`config.mk`:
```
export PLATFORM = ihp-sg13g2
export DESIGN_NAME = poly_deci_tap_ctrl_flat
export DESIGN_NICKNAME = d
export VERILOG_FILES = /design/src/rtl/poly_deci_tap_ctrl_if.sv /design/src/rtl/poly_deci_tap_ctrl.sv /design/src/flat_wrapper.sv
export SDC_FILE = /design/constraint.sdc
export NUM_CORES = 1
export LEC_CHECK = 0
export BUFFER_PORTS_ARGS = -buffer_cell sg13g2_buf_2
export CORE_MARGIN = 24
export CORE_UTILIZATION = 62
export CTS_BUF_LIST = sg13g2_buf_2
export CTS_CLUSTER_SIZE = 7
export DETAILED_ROUTE_END_ITERATION = 6
export PLACE_DENSITY = 0.95
export SLEW_MARGIN = 30
export SYNTH_ARGS = -nofsm -noshare
export SYNTH_HDL_FRONTEND = slang
export SYNTH_SLANG_ARGS = --single-unit
```
`constraint.sdc`:
```
create_clock -name clk -period 1.8 [get_ports clk]
set_input_delay 0.18 -clock clk [delete_from_list [all_inputs] [get_ports clk]]
set_output_delay 0.18 -clock clk [all_outputs]
set_load 0.01 [all_outputs]
```
`src/rtl/poly_deci_tap_ctrl_if.sv`:
```
// Bus between the register/config side and the polyphase decimator tap controller.
// Readback signals exist only when POLY_TAP_RDBK_EN is defined.
interface poly_deci_tap_ctrl_if #(
  parameter int TAP_LEN = 16,
  parameter int WIDTH   = 16,
  parameter int DIV_W   = 8
);
  localparam int AW = (TAP_LEN > 1) ? $clog2(TAP_LEN) : 1;

  logic                       run;
  logic [DIV_W-1:0]           cke_div;
  logic                       cke;
  logic                       phase_strobe;
  logic                       wr_valid;
  logic                       wr_ready;
  logic [AW-1:0]              wr_addr;
  logic signed [WIDTH-1:0]    wr_data;
  logic                       commit;
  logic                       swap_pulse;
  logic                       busy;
  logic                       addr_err;
  logic                       err_clr;
  logic [TAP_LEN*WIDTH-1:0]   tap;
`ifdef POLY_TAP_RDBK_EN
  logic [AW-1:0]              rd_addr;
  logic                       rd_sel;
  logic signed [WIDTH-1:0]    rd_data;

  modport master (
    output run, cke_div, phase_strobe, wr_valid, wr_addr, wr_data, commit, err_clr,
           rd_addr, rd_sel,
    input  cke, wr_ready, swap_pulse, busy, addr_err, tap, rd_data
  );
  modport slave (
    input  run, cke_div, phase_strobe, wr_valid, wr_addr, wr_data, commit, err_clr,
           rd_addr, rd_sel,
    output cke, wr_ready, swap_pulse, busy, addr_err, tap, rd_data
  );
`else
  modport master (
    output run, cke_div, phase_strobe, wr_valid, wr_addr, wr_data, commit, err_clr,
    input  cke, wr_ready, swap_pulse, busy, addr_err, tap
  );
  modport slave (
    input  run, cke_div, phase_strobe, wr_valid, wr_addr, wr_data, commit, err_clr,
    output cke, wr_ready, swap_pulse, busy, addr_err, tap
  );
`endif
endinterface

```
`src/rtl/poly_deci_tap_ctrl.sv`:
```
// Double-buffered tap bank with phase-aligned atomic swap and cke divider for the polyphase decimator.
// Optional coefficient readback port enabled by defining POLY_TAP_RDBK_EN.
module poly_deci_tap_ctrl #(
  parameter int TAP_LEN = 16,
  parameter int WIDTH   = 16,
  parameter int DIV_W   = 8
) (
  input logic                 clk,
  input logic                 rst,
  poly_deci_tap_ctrl_if.slave bus
);
  localparam int AW = (TAP_LEN > 1) ? $clog2(TAP_LEN) : 1;
  localparam logic [AW:0] LEN_C = (AW+1)'(TAP_LEN);

  typedef enum logic [1:0] {IDLE, PEND, SWAP} state_t;

  state_t                  state_q;
  logic                    go_q;
  logic                    wr_ready_q;
  logic                    busy_q;
  logic                    swap_pulse_q;
  logic                    addr_err_q;
  logic                    cke_q;
  logic [DIV_W-1:0]        cnt_q;
  logic [DIV_W-1:0]        div_q;
  logic signed [WIDTH-1:0] active_q [TAP_LEN];
  logic signed [WIDTH-1:0] shadow_q [TAP_LEN];

  logic                    wr_fire;
  logic                    wr_in_range;
  logic                    swap_enter;
  logic [DIV_W-1:0]        div_lim;

  assign wr_fire     = bus.wr_valid & wr_ready_q;
  assign wr_in_range = {1'b0, bus.wr_addr} < LEN_C;
  assign swap_enter  = (state_q == PEND) & go_q;
  // The period length is sampled at counter 0, so a new cke_div starts after the current wrap.
  assign div_lim     = (cnt_q == '0) ? bus.cke_div : div_q;

  // ---- commit state machine ----
  // The phase boundary is registered in go_q, so the copy lands two edges after the strobe edge.
  always_ff @(posedge clk or negedge rst) begin
    if (!rst) begin
      state_q      <= IDLE;
      go_q         <= 1'b0;
      wr_ready_q   <= 1'b1;
      busy_q       <= 1'b0;
      swap_pulse_q <= 1'b0;
    end else begin
      swap_pulse_q <= 1'b0;
      go_q         <= 1'b0;
      case (state_q)
        IDLE: begin
          if (bus.commit) begin
            state_q    <= PEND;
            wr_ready_q <= 1'b0;
            busy_q     <= 1'b1;
          end
        end
        PEND: begin
          if (go_q) state_q <= SWAP;
          else      go_q    <= bus.phase_strobe | ~bus.run;
        end
        SWAP: begin
          state_q      <= IDLE;
          wr_ready_q   <= 1'b1;
          busy_q       <= 1'b0;
          swap_pulse_q <= 1'b1;
        end
        default: begin
          state_q    <= IDLE;
          wr_ready_q <= 1'b1;
          busy_q     <= 1'b0;
        end
      endcase
    end
  end

  // ---- tap banks ----
  always_ff @(posedge clk or negedge rst) begin
    if (!rst) begin
      for (int i = 0; i < TAP_LEN; i++) begin
        active_q[i] <= '0;
        shadow_q[i] <= '0;
      end
    end else begin
      if (state_q == SWAP) begin
        for (int i = 0; i < TAP_LEN; i++) active_q[i] <= shadow_q[i];
      end
      if (wr_fire && wr_in_range) shadow_q[bus.wr_addr] <= bus.wr_data;
    end
  end

  // ---- sticky address error: a new error outranks the clear ----
  always_ff @(posedge clk or negedge rst) begin
    if (!rst) begin
      addr_err_q <= 1'b0;
    end else if (wr_fire && !wr_in_range) begin
      addr_err_q <= 1'b1;
    end else if (bus.err_clr) begin
      addr_err_q <= 1'b0;
    end
  end

  // ---- cke divider ----
  // On the edge entering SWAP the counter freezes, so a cke due there slips one cycle.
  always_ff @(posedge clk or negedge rst) begin
    if (!rst) begin
      cnt_q <= '0;
      div_q <= '0;
      cke_q <= 1'b0;
    end else if (!bus.run) begin
      cnt_q <= '0;
      div_q <= bus.cke_div;
      cke_q <= 1'b0;
    end else if (swap_enter) begin
      cke_q <= 1'b0;
    end else begin
      if (cnt_q == '0) div_q <= bus.cke_div;
      if (cnt_q == div_lim) begin
        cnt_q <= '0;
        cke_q <= 1'b1;
      end else begin
        cnt_q <= cnt_q + 1'b1;
        cke_q <= 1'b0;
      end
    end
  end

  for (genvar g = 0; g < TAP_LEN; g++) begin : g_tap
    assign bus.tap[g*WIDTH +: WIDTH] = active_q[g];
  end

  assign bus.cke        = cke_q;
  assign bus.wr_ready   = wr_ready_q;
  assign bus.swap_pulse = swap_pulse_q;
  assign bus.busy       = busy_q;
  assign bus.addr_err   = addr_err_q;

`ifdef POLY_TAP_RDBK_EN
  // ---- coefficient readback ----
  logic                    rd_in_range;
  logic signed [WIDTH-1:0] rd_data_q;

  assign rd_in_range = {1'b0, bus.rd_addr} < LEN_C;

  always_ff @(posedge clk or negedge rst) begin
    if (!rst) begin
      rd_data_q <= '0;
    end else if (!rd_in_range) begin
      rd_data_q <= '0;
    end else if (bus.rd_sel) begin
      rd_data_q <= shadow_q[bus.rd_addr];
    end else begin
      rd_data_q <= active_q[bus.rd_addr];
    end
  end

  assign bus.rd_data = rd_data_q;
`endif

endmodule

```
`src/flat_wrapper.sv`:
```
// flat-port wrapper written by rule: the top's interface ports become plain ports
module poly_deci_tap_ctrl_flat 
#(
  parameter int TAP_LEN = 16,
  parameter int WIDTH   = 16,
  parameter int DIV_W   = 8
)
  (clk, rst, bus_run, bus_cke_div, bus_phase_strobe, bus_wr_valid, bus_wr_addr, bus_wr_data, bus_commit, bus_err_clr, bus_cke, bus_wr_ready, bus_swap_pulse, bus_busy, bus_addr_err, bus_tap);
  poly_deci_tap_ctrl_if #(.TAP_LEN(TAP_LEN), .WIDTH(WIDTH), .DIV_W(DIV_W)) bus_i ();
  input logic clk;
  input logic rst;
  input wire logic [$bits(bus_i.run)-1:0] bus_run;
  input wire logic [$bits(bus_i.cke_div)-1:0] bus_cke_div;
  input wire logic [$bits(bus_i.phase_strobe)-1:0] bus_phase_strobe;
  input wire logic [$bits(bus_i.wr_valid)-1:0] bus_wr_valid;
  input wire logic [$bits(bus_i.wr_addr)-1:0] bus_wr_addr;
  input wire logic [$bits(bus_i.wr_data)-1:0] bus_wr_data;
  input wire logic [$bits(bus_i.commit)-1:0] bus_commit;
  input wire logic [$bits(bus_i.err_clr)-1:0] bus_err_clr;
  output wire logic [$bits(bus_i.cke)-1:0] bus_cke;
  output wire logic [$bits(bus_i.wr_ready)-1:0] bus_wr_ready;
  output wire logic [$bits(bus_i.swap_pulse)-1:0] bus_swap_pulse;
  output wire logic [$bits(bus_i.busy)-1:0] bus_busy;
  output wire logic [$bits(bus_i.addr_err)-1:0] bus_addr_err;
  output wire logic [$bits(bus_i.tap)-1:0] bus_tap;
  assign bus_i.run = bus_run;
  assign bus_i.cke_div = bus_cke_div;
  assign bus_i.phase_strobe = bus_phase_strobe;
  assign bus_i.wr_valid = bus_wr_valid;
  assign bus_i.wr_addr = bus_wr_addr;
  assign bus_i.wr_data = bus_wr_data;
  assign bus_i.commit = bus_commit;
  assign bus_i.err_clr = bus_err_clr;
  assign bus_cke = bus_i.cke;
  assign bus_wr_ready = bus_i.wr_ready;
  assign bus_swap_pulse = bus_i.swap_pulse;
  assign bus_busy = bus_i.busy;
  assign bus_addr_err = bus_i.addr_err;
  assign bus_tap = bus_i.tap;
  poly_deci_tap_ctrl #(.TAP_LEN(TAP_LEN), .WIDTH(WIDTH), .DIV_W(DIV_W)) u_core (.clk(clk), .rst(rst), .bus(bus_i));
endmodule
```
## Word level (Yosys, flattened, before mapping)

Cells that the tools add are included.

- Memories: 0
- Memory bits (writable): 0
- Flip-flop bits (word level): 535
- Word-level logic and storage cells: 82
- Input bits: 35
- Output and inout port bits: 261
- Latch bits: 0
- Memory bits (read-only): 0

- Eq/ne operators: 6
- Multiply operators: 0
- Mux-type cells: 22
- Reduce and logical (&&, ||, !) cells: 5
- Div/mod/pow operators: 0
- $add $sub $neg: 1
- Magnitude comparators: 2
- Bitwise operators: 6
- Shift operators: 0

Operators by type and width:

| operator | number |
|---|---|
| 256-bit bitwise mux | 1 |
| 16-bit demux with 4-bit select | 1 |
| 8-bit 2-to-1 mux | 6 |
| 16-bit 2-to-1 mux | 1 |
| 8-bit by 1-bit adder with 8-bit output, second input constant | 1 |
| 8-bit equality test | 1 |
| 8-bit zero test | 1 |
| 1-bit 2-to-1 mux | 8 |
| 5-bit greater-or-equal comparator, second input constant | 1 |
| 5-bit by 1-bit < comparator with 1-bit output, second input constant | 1 |
| 4-bit NOT with 5-bit output | 1 |
| 2-bit 2-to-1 mux | 2 |
| 2-bit != test, second input constant | 2 |
| 1-bit case mux with 2 select lines | 2 |
| 2-bit case mux with 2 select lines | 1 |
| 2-bit AND reduction | 2 |
| 1-bit AND | 2 |
| 2-bit by 1-bit equality test with 1-bit output, second input constant | 1 |
| 2-bit equality test, second input constant | 1 |
| 2-bit zero test | 1 |
| 2-bit by 1-bit != test with 1-bit output, second input constant | 1 |
| 1-bit NOT | 2 |
| 1-bit logical AND | 1 |
| 1-bit OR | 1 |

## Depth between registers and ports, before layout

Gate-level depths: netlist of run 1.

- Depth after elaboration: 6
- Depth in mapped cells: 10
- Depth with buffers taken out: 6

## Worst setup path after synthesis of run 1

No wires, ideal clock.

- Path kind: reg2reg
- Start: register u_core.cnt_q[4]
- End: register u_core.cnt_q[1]
- Arrival time: 1.039 ns
- Library setup time: 0.117 ns
- Buffers on the path: 2
- Setup slack: 0.644 ns
- Required time: 1.683 ns
- Period minus slack after synthesis: 1.156 ns
- Cell stages (with the launch flop): 9
- Path through: dfrbpq_1 buf_8 nor4_2 and2_1 nand4_1 a221oi_1 buf_2 nand2_2 and3_1

- Cells in the longest elaborated chain, start to end: 6

RTL lines:

| element | RTL line | source |
|---|---|---|
| start: declaration | poly_deci_tap_ctrl.sv:24 | `logic [DIV_W-1:0] cnt_q;` |
| start signal: assignment | poly_deci_tap_ctrl.sv:124 | `cnt_q <= cnt_q + 1'b1;` |
| 8-bit zero test | poly_deci_tap_ctrl.sv:38 | `assign div_lim = (cnt_q == '0) ? bus.cke_div : div_q;` |
| 8-bit 2-to-1 mux | -- |  |
| 8-bit equality test (*) | poly_deci_tap_ctrl.sv:120 | `if (cnt_q == div_lim) begin` |
| 8-bit 2-to-1 mux (*) | poly_deci_tap_ctrl.sv:120 |  |
| 8-bit 2-to-1 mux (*) | poly_deci_tap_ctrl.sv:116 | `end else if (swap_enter) begin` |
| 8-bit 2-to-1 mux (*) | poly_deci_tap_ctrl.sv:112 | `end else if (!bus.run) begin` |

Mark *: on every way between the ends. The rest lies on a longest branch, timed or not. The select of a mux whose other input is x is not followed.
A chain may end at the register's enable or synchronous reset.

## Final worst setup path of run 1

- Start: register u_core.state_q[1]
- End: register u_core.div_q[2]

- Cells in the longest elaborated chain, start to end: 3

RTL lines:

| element | RTL line | source |
|---|---|---|
| start: declaration | poly_deci_tap_ctrl.sv:17 | `state_t state_q;` |
| start signal: assignment | poly_deci_tap_ctrl.sv:44 | `state_q <= IDLE;` |
| start signal: assignment | poly_deci_tap_ctrl.sv:55 | `state_q <= PEND;` |
| start signal: assignment | poly_deci_tap_ctrl.sv:61 | `if (go_q) state_q <= SWAP;` |
| 2-bit by 1-bit equality test with 1-bit output | poly_deci_tap_ctrl.sv:36 | `assign swap_enter = (state_q == PEND) & go_q;` |
| 1-bit AND | poly_deci_tap_ctrl.sv:36 |  |
| 2-bit != test (no line) | -- |  |
| end signal: assignment | poly_deci_tap_ctrl.sv:114 | `div_q <= bus.cke_div;` |
| end signal: assignment | poly_deci_tap_ctrl.sv:119 | `if (cnt_q == '0) div_q <= bus.cke_div;` |
| end: declaration | poly_deci_tap_ctrl.sv:25 | `logic [DIV_W-1:0] div_q;` |

No other way between the ends.

==> results of run 1 <==
[sequential cells by signal, indices dropped and copies added (netlist names), 2 cells and up]
name,cells
u_core.bus.tap,256
u_core.cnt_q,8
u_core.div_q,8
u_core.shadow_q,256
u_core.state_q,2
[cell usage in the layout, fill, tap and decap left out, drive strengths merged]
cell | Yosys | final
mux2 | 512 | 512
xnor2 | 3 | 3
nand2b | 4 | 4
a22oi | 12 | 12
buf | 105 | 692
a21oi | 8 | 8
a221oi | 1 | 1
and4 | 1 | 1
a21o | 3 | 3
nor2b | 7 | 7
dlygate4sd3 | 0 | 35
nor4 | 3 | 3
and3 | 4 | 4
tielo | 1 | 1
nand3 | 3 | 3
nor2 | 6 | 6
nor3 | 4 | 4
and2 | 9 | 9
o21ai | 10 | 10
dfrbpq | 535 | 535
or2 | 1 | 1
nand4 | 6 | 6
nand3b | 4 | 4
inv | 23 | 75
or3 | 1 | 1
nand2 | 18 | 18
[critical path, cell delays in order, from the launching register on]
cell and delay [ns]:
dfrbpq_1 0.24, inv_1 0.05, nand3_1 0.30, inv_1 0.18, o21ai_1 0.17, nand2_1 0.07
dlygate4sd3_1 0.38, o21ai_1 0.06
[power by group]
group / internal, mW / total [mW] / switching [mW]
combinational: 3.77 / 6.51 / 2.75
sequential: 22.1 / 24.0 / 1.87
clock: 2.03 / 5.06 / 3.03
[logic make-up (layout without fill, tap and decap cells)]
kind of cell    Yosys count  count (layout)  synth area share [%]
flops                   535             535                  69.5
mux                     512             512                  24.6
buf+inv                 128             802                  2.95
simple gates             71              71                  1.81
compound gates           34              34                 0.918
xor+xnor                  3               3                 0.116
other cells               1               1                0.0193
[layout make-up]
cell class / instances / area, um^2 / share of cell area [%]
clock buffer: 177 / 1610 / 3.68
clock inverter: 52 / 294 / 0.673
inverter: 23 / 125 / 0.287
multi-input combinational: 620 / 10400 / 23.7
sequential: 535 / 26200 / 60.0
tie: 1 / 7.26 / 0.0166
timing repair buffer: 550 / 5050 / 11.6
[stage by stage]
step           power [mW]  hold slack (ns)
5_1_grt              36.8           0.0690
6_report             35.6            0.145
2_1_floorplan        27.1            0.276
3_5_place_dp         30.6            0.290
3_3_place_gp         30.1            0.286
4_1_cts              35.5           0.0214
[per-layer routing]
metal   share of wire [%]  routed length, um
Metal2                 55              43800
Metal3                 41              33000
Metal4                3.8               3030
Metal5                  0                  0
[worst paths after layout]
| check | start | to | slack (ns) | depth (start not counted) |
|---|---|---|---|---|
| hold reg to reg | u_core.shadow_q[35] | u_core.bus.tap[211] | 0.28 | 1 |
| setup / recovery | u_core.state_q[1] | u_core.div_q[2] | 0.24 | 7 |
| min in group asynchronous | rst | u_core.bus.tap[24] | 0.33 | 2 |
| max in group asynchronous | rst | u_core.bus.tap[176] | 0.79 | 5 |
| hold / removal | bus_cke_div[7] | u_core.div_q[7] | 0.15 | 4 |
| setup reg to reg | u_core.state_q[1] | u_core.div_q[2] | 0.24 | 7 |
==> run_results.csv, run 1 <==
group,metric,value,unit
outcome,status,"finished with violations",
outcome,violations,"fanout limit",
clocking,htree_levels,5,
worst_setup_path,criticalPathCategory,"flip-flop to flip-flop",
final_layout,drive_gt1_share,26.1,%
floorplanning,start_util,63.3,%
clocking,clockBufferDepth,4,
floorplanning,die_h,295,um
synthesis,yosys-top-cells-count,"dfrbpq_1 (535), mux2_1 (512), buf_1 (60), buf_2 (27), inv_1 (23)",
floorplanning,num_rows,64,
synthesis,syn_avg_cell_area,29.4,um^2
clocking,hold_buffers,33,
sta,tightest_slew,0.488,ns
final_layout,final_net_count,1933,
worst_setup_path,crit_arrival,2.03,ns
worst_setup_path,start_kind,"flip-flop",
drt,totalWireLength,79.8,mm
synthesis,ys_seq_area_share,69.5,%
global_routing,use_metal2,30.5,%
hold_path,min_path_type,"input pin to flip-flop",
clocking,cts_tree,"built",
sta,skew,0.0484,ns
sta,fin_crit_sh,86.4,%
synthesis,yosys_warnings,1,
drt,drt_iter0_markers,865,
sta,relSlewSlack,80.5,%
floorplanning,io_pins,296,
synthesis,synth_most_common_cell,"dfrbpq_1",
floorplanning,die_width,295,um
sta,finalSetupTns,0,ns
synthesis,synth_nets,1319,
sta,drv_fanout,1,
clocking,clk_pin_slew,0.07,ns
synthesis,syn-cell-area,37700,um^2
synthesis,synth_area_leaders,"dfrbpq_1 (70%), mux2_1 (25%), buf_1 (1.2%)",
sta,fin_crit,1.56,ns
sta,hold_viol,0,
global_routing,antenna_found_initial,0,
global_routing,globalRoute.busiestLayer,"Metal2",
power_and_ir_drop,irDropWorstVdd,0.00679,V
drt,drc_errors,0,
global_routing,grt-ovfl-total,0,
worst_setup_path,crit_fanout,8,
synthesis,synth_cell_types,30,
floorplanning,die_area,86800,um^2
clocking,post_cts_resized,0,
sta,setup_slack,0.245,ns
power_and_ir_drop,power.density,814,nW/um^2
clocking,clock_latency,0.61,ns
global_routing,grt_max_degree,17,
final_layout,instances_no_fill,1958,
synthesis,synth_ff_type,"dfrbpq_1",
place,post-dp-hpwl,59.2,mm
clocking,cts_sinks,535,
power_and_ir_drop,leakagePower,1360,nW
global_routing,use_metal3,17.3,%
clocking,postCtsSetupBuffers,0,
final_layout,fin_util,73.3,%
global_routing,grt_pass1_vias,13660,
final_layout,fin_area,43700,um^2
floorplanning,n_tap_cell,0,
worst_setup_path,worst_setup_path_end_kind,"flip-flop",
floorplanning,core_area,59600,um^2
final_layout,fillers,2110,
synthesis,synth_area_leader_cell,"dfrbpq_1",
place,io_buffers,293,
final_layout,antenna_cells,0,
drt,vias_per_cell,6.56,
global_routing,use_metal4,0.826,%
synthesis,syn_inst,1284,
clocking,root_buffer,"buf_2",
sta,final_max_slew_viol_count,0,
place,gp_congestion,0.545,
drt,postRouteAntennaNets,0,
drt,dr.pass1.iters,5,
worst_setup_path,crit_required,2.28,ns
synthesis,synth_top_area_share,69.5,%
global_routing,grt_pass1_wl,116,mm
place,placed_cells,1694,
global_routing,grtUsageTotal,11.8,%
sta,rsz0062_at_grt,"no",
place,placed_area,41200,um^2
synthesis,ys_ff_latch,535,
place,post-place-ws,0.330,ns
final_layout,area_growth_syn_to_layout,15.8,%
drt,vias,12848,
sta,max_freq,0.643,GHz
flow_run,drv_cap,0,
sta,setup_viol,0,
clocking,cts_buffers,167,
drt,routedWlPerCell,40.8,um
Note: power is estimated with default switching activity, not from simulation.
==> run 2, diff against run 1 <==
--- a/config.mk
+++ b/config.mk
@@ -5,12 +5,14 @@
 export SDC_FILE = /design/constraint.sdc
 export NUM_CORES = 1
 export LEC_CHECK = 0
-export BUFFER_PORTS_ARGS = -buffer_cell sg13g2_buf_2
+export ABC_AREA = 1
 export CORE_MARGIN = 24
-export CORE_UTILIZATION = 62
+export CORE_UTILIZATION = 67
 export CTS_BUF_LIST = sg13g2_buf_2
+export CTS_CLUSTER_DIAMETER = 100
 export CTS_CLUSTER_SIZE = 7
 export DETAILED_ROUTE_END_ITERATION = 6
+export DONT_BUFFER_PORTS = 1
 export PLACE_DENSITY = 0.95
 export SLEW_MARGIN = 30
 export SYNTH_ARGS = -nofsm -noshare
==> run_results.csv, run 2 <==
group,metric,value,unit
outcome,status,"finished with violations",
outcome,violations,"fanout limit",
synthesis,ys_ff_latch,535,
final_layout,instances_no_fill,1815,
hold_path,hp-start,"bus_wr_data[4]",
clocking,postCtsSetupBuffers,0,
floorplanning,core_area,54600,um^2
worst_setup_path,critical_path.top_delay_family,"simple AND/OR/NAND/NOR gates",
drt,dr.pass1.iters,5,
power_and_ir_drop,clkPwrFrac,11.7,%
synthesis,yosys_warnings,1,
synthesis,synth_nets,1642,
hold_path,holdPathEnd,"u_core.shadow_q[20]",
drt,vias_per_cell,7.27,
global_routing,grtUsageTotal,12.1,%
synthesis,synth_ff_type,"dfrbpq_1",
drt,routedWlPerCell,42.8,um
sta,setup_viol,0,
worst_setup_path,path_cells,"nor3_2 -> nand3_1 -> dlygate4sd3_1 -> o21ai_1",
hold_path,worstHoldPathCells,3,
synthesis,synth_area_leader_cell,"dfrbpq_1",
floorplanning,die_area,81100,um^2
synthesis,synth_cell_types,23,
final_layout,final_common_cell,"dfrbpq_1",
clocking,htree_levels,4,
synthesis,syn-cell-area,37600,um^2
power_and_ir_drop,pwr-share-comb,13.1,%
clocking,root_buffer,"buf_2",
hold_path,min_path_type,"input pin to flip-flop",
place,placed_cells,1671,
global_routing,grt_pass1_vias,12999,
sta,relSlewSlack,62.1,%
sta,final_max_slew_viol_count,0,
sta,rsz0062_at_grt,"no",
final_layout,drive_gt1_share,9.49,%
drt,postRouteAntennaNets,0,
worst_setup_path,reg2reg_depth,4,
worst_setup_path,criticalPathCategory,"flip-flop to flip-flop",
floorplanning,die_width,285,um
power_and_ir_drop,swShare,21.6,%
worst_setup_path,reg2reg_from,"u_core.bus.wr_ready",
final_layout,area_growth_syn_to_layout,5.61,%
floorplanning,start_util,68.9,%
sta,tightest_slew,0.950,ns
drt,totalWireLength,77.7,mm
power_and_ir_drop,seqPwrFrac,75.2,%
worst_setup_path,r2r_end,"u_core.shadow_q[242]",
power_and_ir_drop,irDropWorstVdd,0.00625,V
clocking,cts_sinks,535,
global_routing,grt-ovfl-total,0,
synthesis,synth_most_common_cell,"dfrbpq_1",
clocking,clock_latency,0.53,ns
sta,setup_slack,0.134,ns
floorplanning,num_rows,61,
worst_setup_path,path_buf_inv,1,
drt,drt-metal2-wl,41.0,mm
drt,dr_wl_metal3,33.4,mm
power_and_ir_drop,power.density,778,nW/um^2
place,gp_congestion,0.569,
final_layout,layout_common_cells,"dfrbpq_1 (535), nand2_1 (304), o21ai_1 (258), mux2_1 (256), buf_1 (151)",
sta,fin_crit,1.67,ns
sta,drv_fanout,3,
sta,fin_crit_sh,92.6,%
worst_setup_path,cpMaxStageDelayCell,"dlygate4sd3_1",
place,post-dp-hpwl,55.3,mm
synthesis,synth_area_leaders,"dfrbpq_1 (70%), mux2_1 (12%), o21ai_1 (6.2%)",
worst_setup_path,crit_required,2.19,ns
clocking,cts_tree,"built",
worst_setup_path,crit_arrival,2.06,ns
place,post-place-ws,0.321,ns
synthesis,syn_inst,1607,
sta,finalSetupTns,0,ns
synthesis,syn_avg_cell_area,23.4,um^2
floorplanning,die_h,285,um
drt,drt_iter0_markers,1036,
worst_setup_path,cp_slowest_stage_delay,0.54,ns
flow_run,drv_cap,0,
worst_setup_path,start_kind,"flip-flop",
drt,route.metal4.wl,3.25,mm
clocking,clockBufferDepth,3,
place,io_buffers,0,
synthesis,yosys-top-cells-count,"dfrbpq_1 (535), nand2_1 (304), o21ai_1 (258), mux2_1 (256), buf_1 (90)",
power_and_ir_drop,p_int,24.2,mW
sta,skew,0.0427,ns
global_routing,antenna_found_initial,2,
floorplanning,io_pins,296,
final_layout,final_net_count,1845,
sta,hold_viol,0,
worst_setup_path,crit_fanout,8,
global_routing,grt_pass1_wl,111,mm
global_routing,grt_max_degree,536,
power_and_ir_drop,leakagePower,1210,nW
power_and_ir_drop,p_switching,6.66,mW
synthesis,ys_seq_area_share,69.8,%
synthesis,synth_top_area_share,69.8,%
clocking,cts_buffers,94,
worst_setup_path,r2r_slack,0.13,ns
floorplanning,n_tap_cell,0,
drt,drc_errors,0,
worst_setup_path,worst_setup_path_end_kind,"flip-flop",
sta,max_freq,0.600,GHz
drt,vias,13199,
final_layout,fin_util,72.7,%
clocking,clk_pin_slew,0.09,ns
-- run 2: worst reg2reg max path: cells and delay by family, from the launching register on --
kind	cells	stage delay, ns
and+or+nand+nor	2	0.64
DFF	1	0.27
AOI/OAI and AO/OA	1	0.08
buffers and inverters	1	0.54
-- run 2: layout make-up --
cell class	instances	area, um^2
antenna	3	16.3
inverter	39	218
fill	1976	14900
clock buffer	97	880
sequential	535	26200
clock inverter	1	10.9
multi-input combinational	926	10300
tie	1	7.26
timing repair buffer	213	2010
-- run 2: stage by stage --
stage / area, um^2 / power, mW / hold slack (ns)
6_report: 39700 / 30.9 / 0.0956
4_1_cts: 39500 / 30.6 / 0.0173
3_5_place_dp: 38000 / 27.3 / 0.263
3_3_place_gp: 38000 / 26.8 / 0.257
5_1_grt: 39700 / 31.9 / 0.0238
2_1_floorplan: 37600 / 25.6 / 0.252
-- run 2: cell families after synthesis --
logic type	Yosys count	share of synthesized area [%]
AND/OR/NAND/NOR	402	8.55
multiplexers	256	12.4
AO/OA/AOI/OAI	261	6.30
flip-flops	535	69.8
XOR/XNOR	7	0.270
other	1	0.0193
buffers and inverters	145	2.74
-- run 2: routing by layer --
| metal | global-route usage (%) | part of all wire (%) |
|---|---|---|
| Metal2 | 30.7 | 53 |
| Metal3 | 18.4 | 43 |
| Metal4 | 0.569 | 4.2 |
| Metal5 | 0 | 0.036 |
-- run 2: worst max-delay path by stage --
stage	from	to	slack [ns]	cells after the start
4_1_cts	u_core.bus.wr_ready	u_core.shadow_q[242]	0.16	4
3_5_place_dp	u_core.cnt_q[1]	u_core.cnt_q[4]	0.32	13
3_3_place_gp	u_core.cnt_q[1]	u_core.cnt_q[6]	0.42	13
6_report	u_core.bus.wr_ready	u_core.shadow_q[242]	0.13	4
5_1_grt	u_core.bus.wr_ready	u_core.shadow_q[242]	0.04	4
2_1_floorplan	u_core.cnt_q[2]	u_core.cnt_q[4]	0.61	13
-- run 2: repair_timing --
item | in CTS | in global routing
gates resized for setup | 0 | 1
hold buffers | 33 | 8
setup endpoints to repair | 0 | 402
hold endpoints to repair | 59 | 42
-- run 2: power groups by stage --
stage	combinational (mW)	clock, mW	sequential (mW)
2_1_floorplan	3.02	0	22.5
3_3_place_gp	3.41	0	23.4
3_5_place_dp	3.75	0	23.6
4_1_cts	3.82	3.51	23.2
5_1_grt	4.43	3.98	23.5
6_report	4.06	3.60	23.2
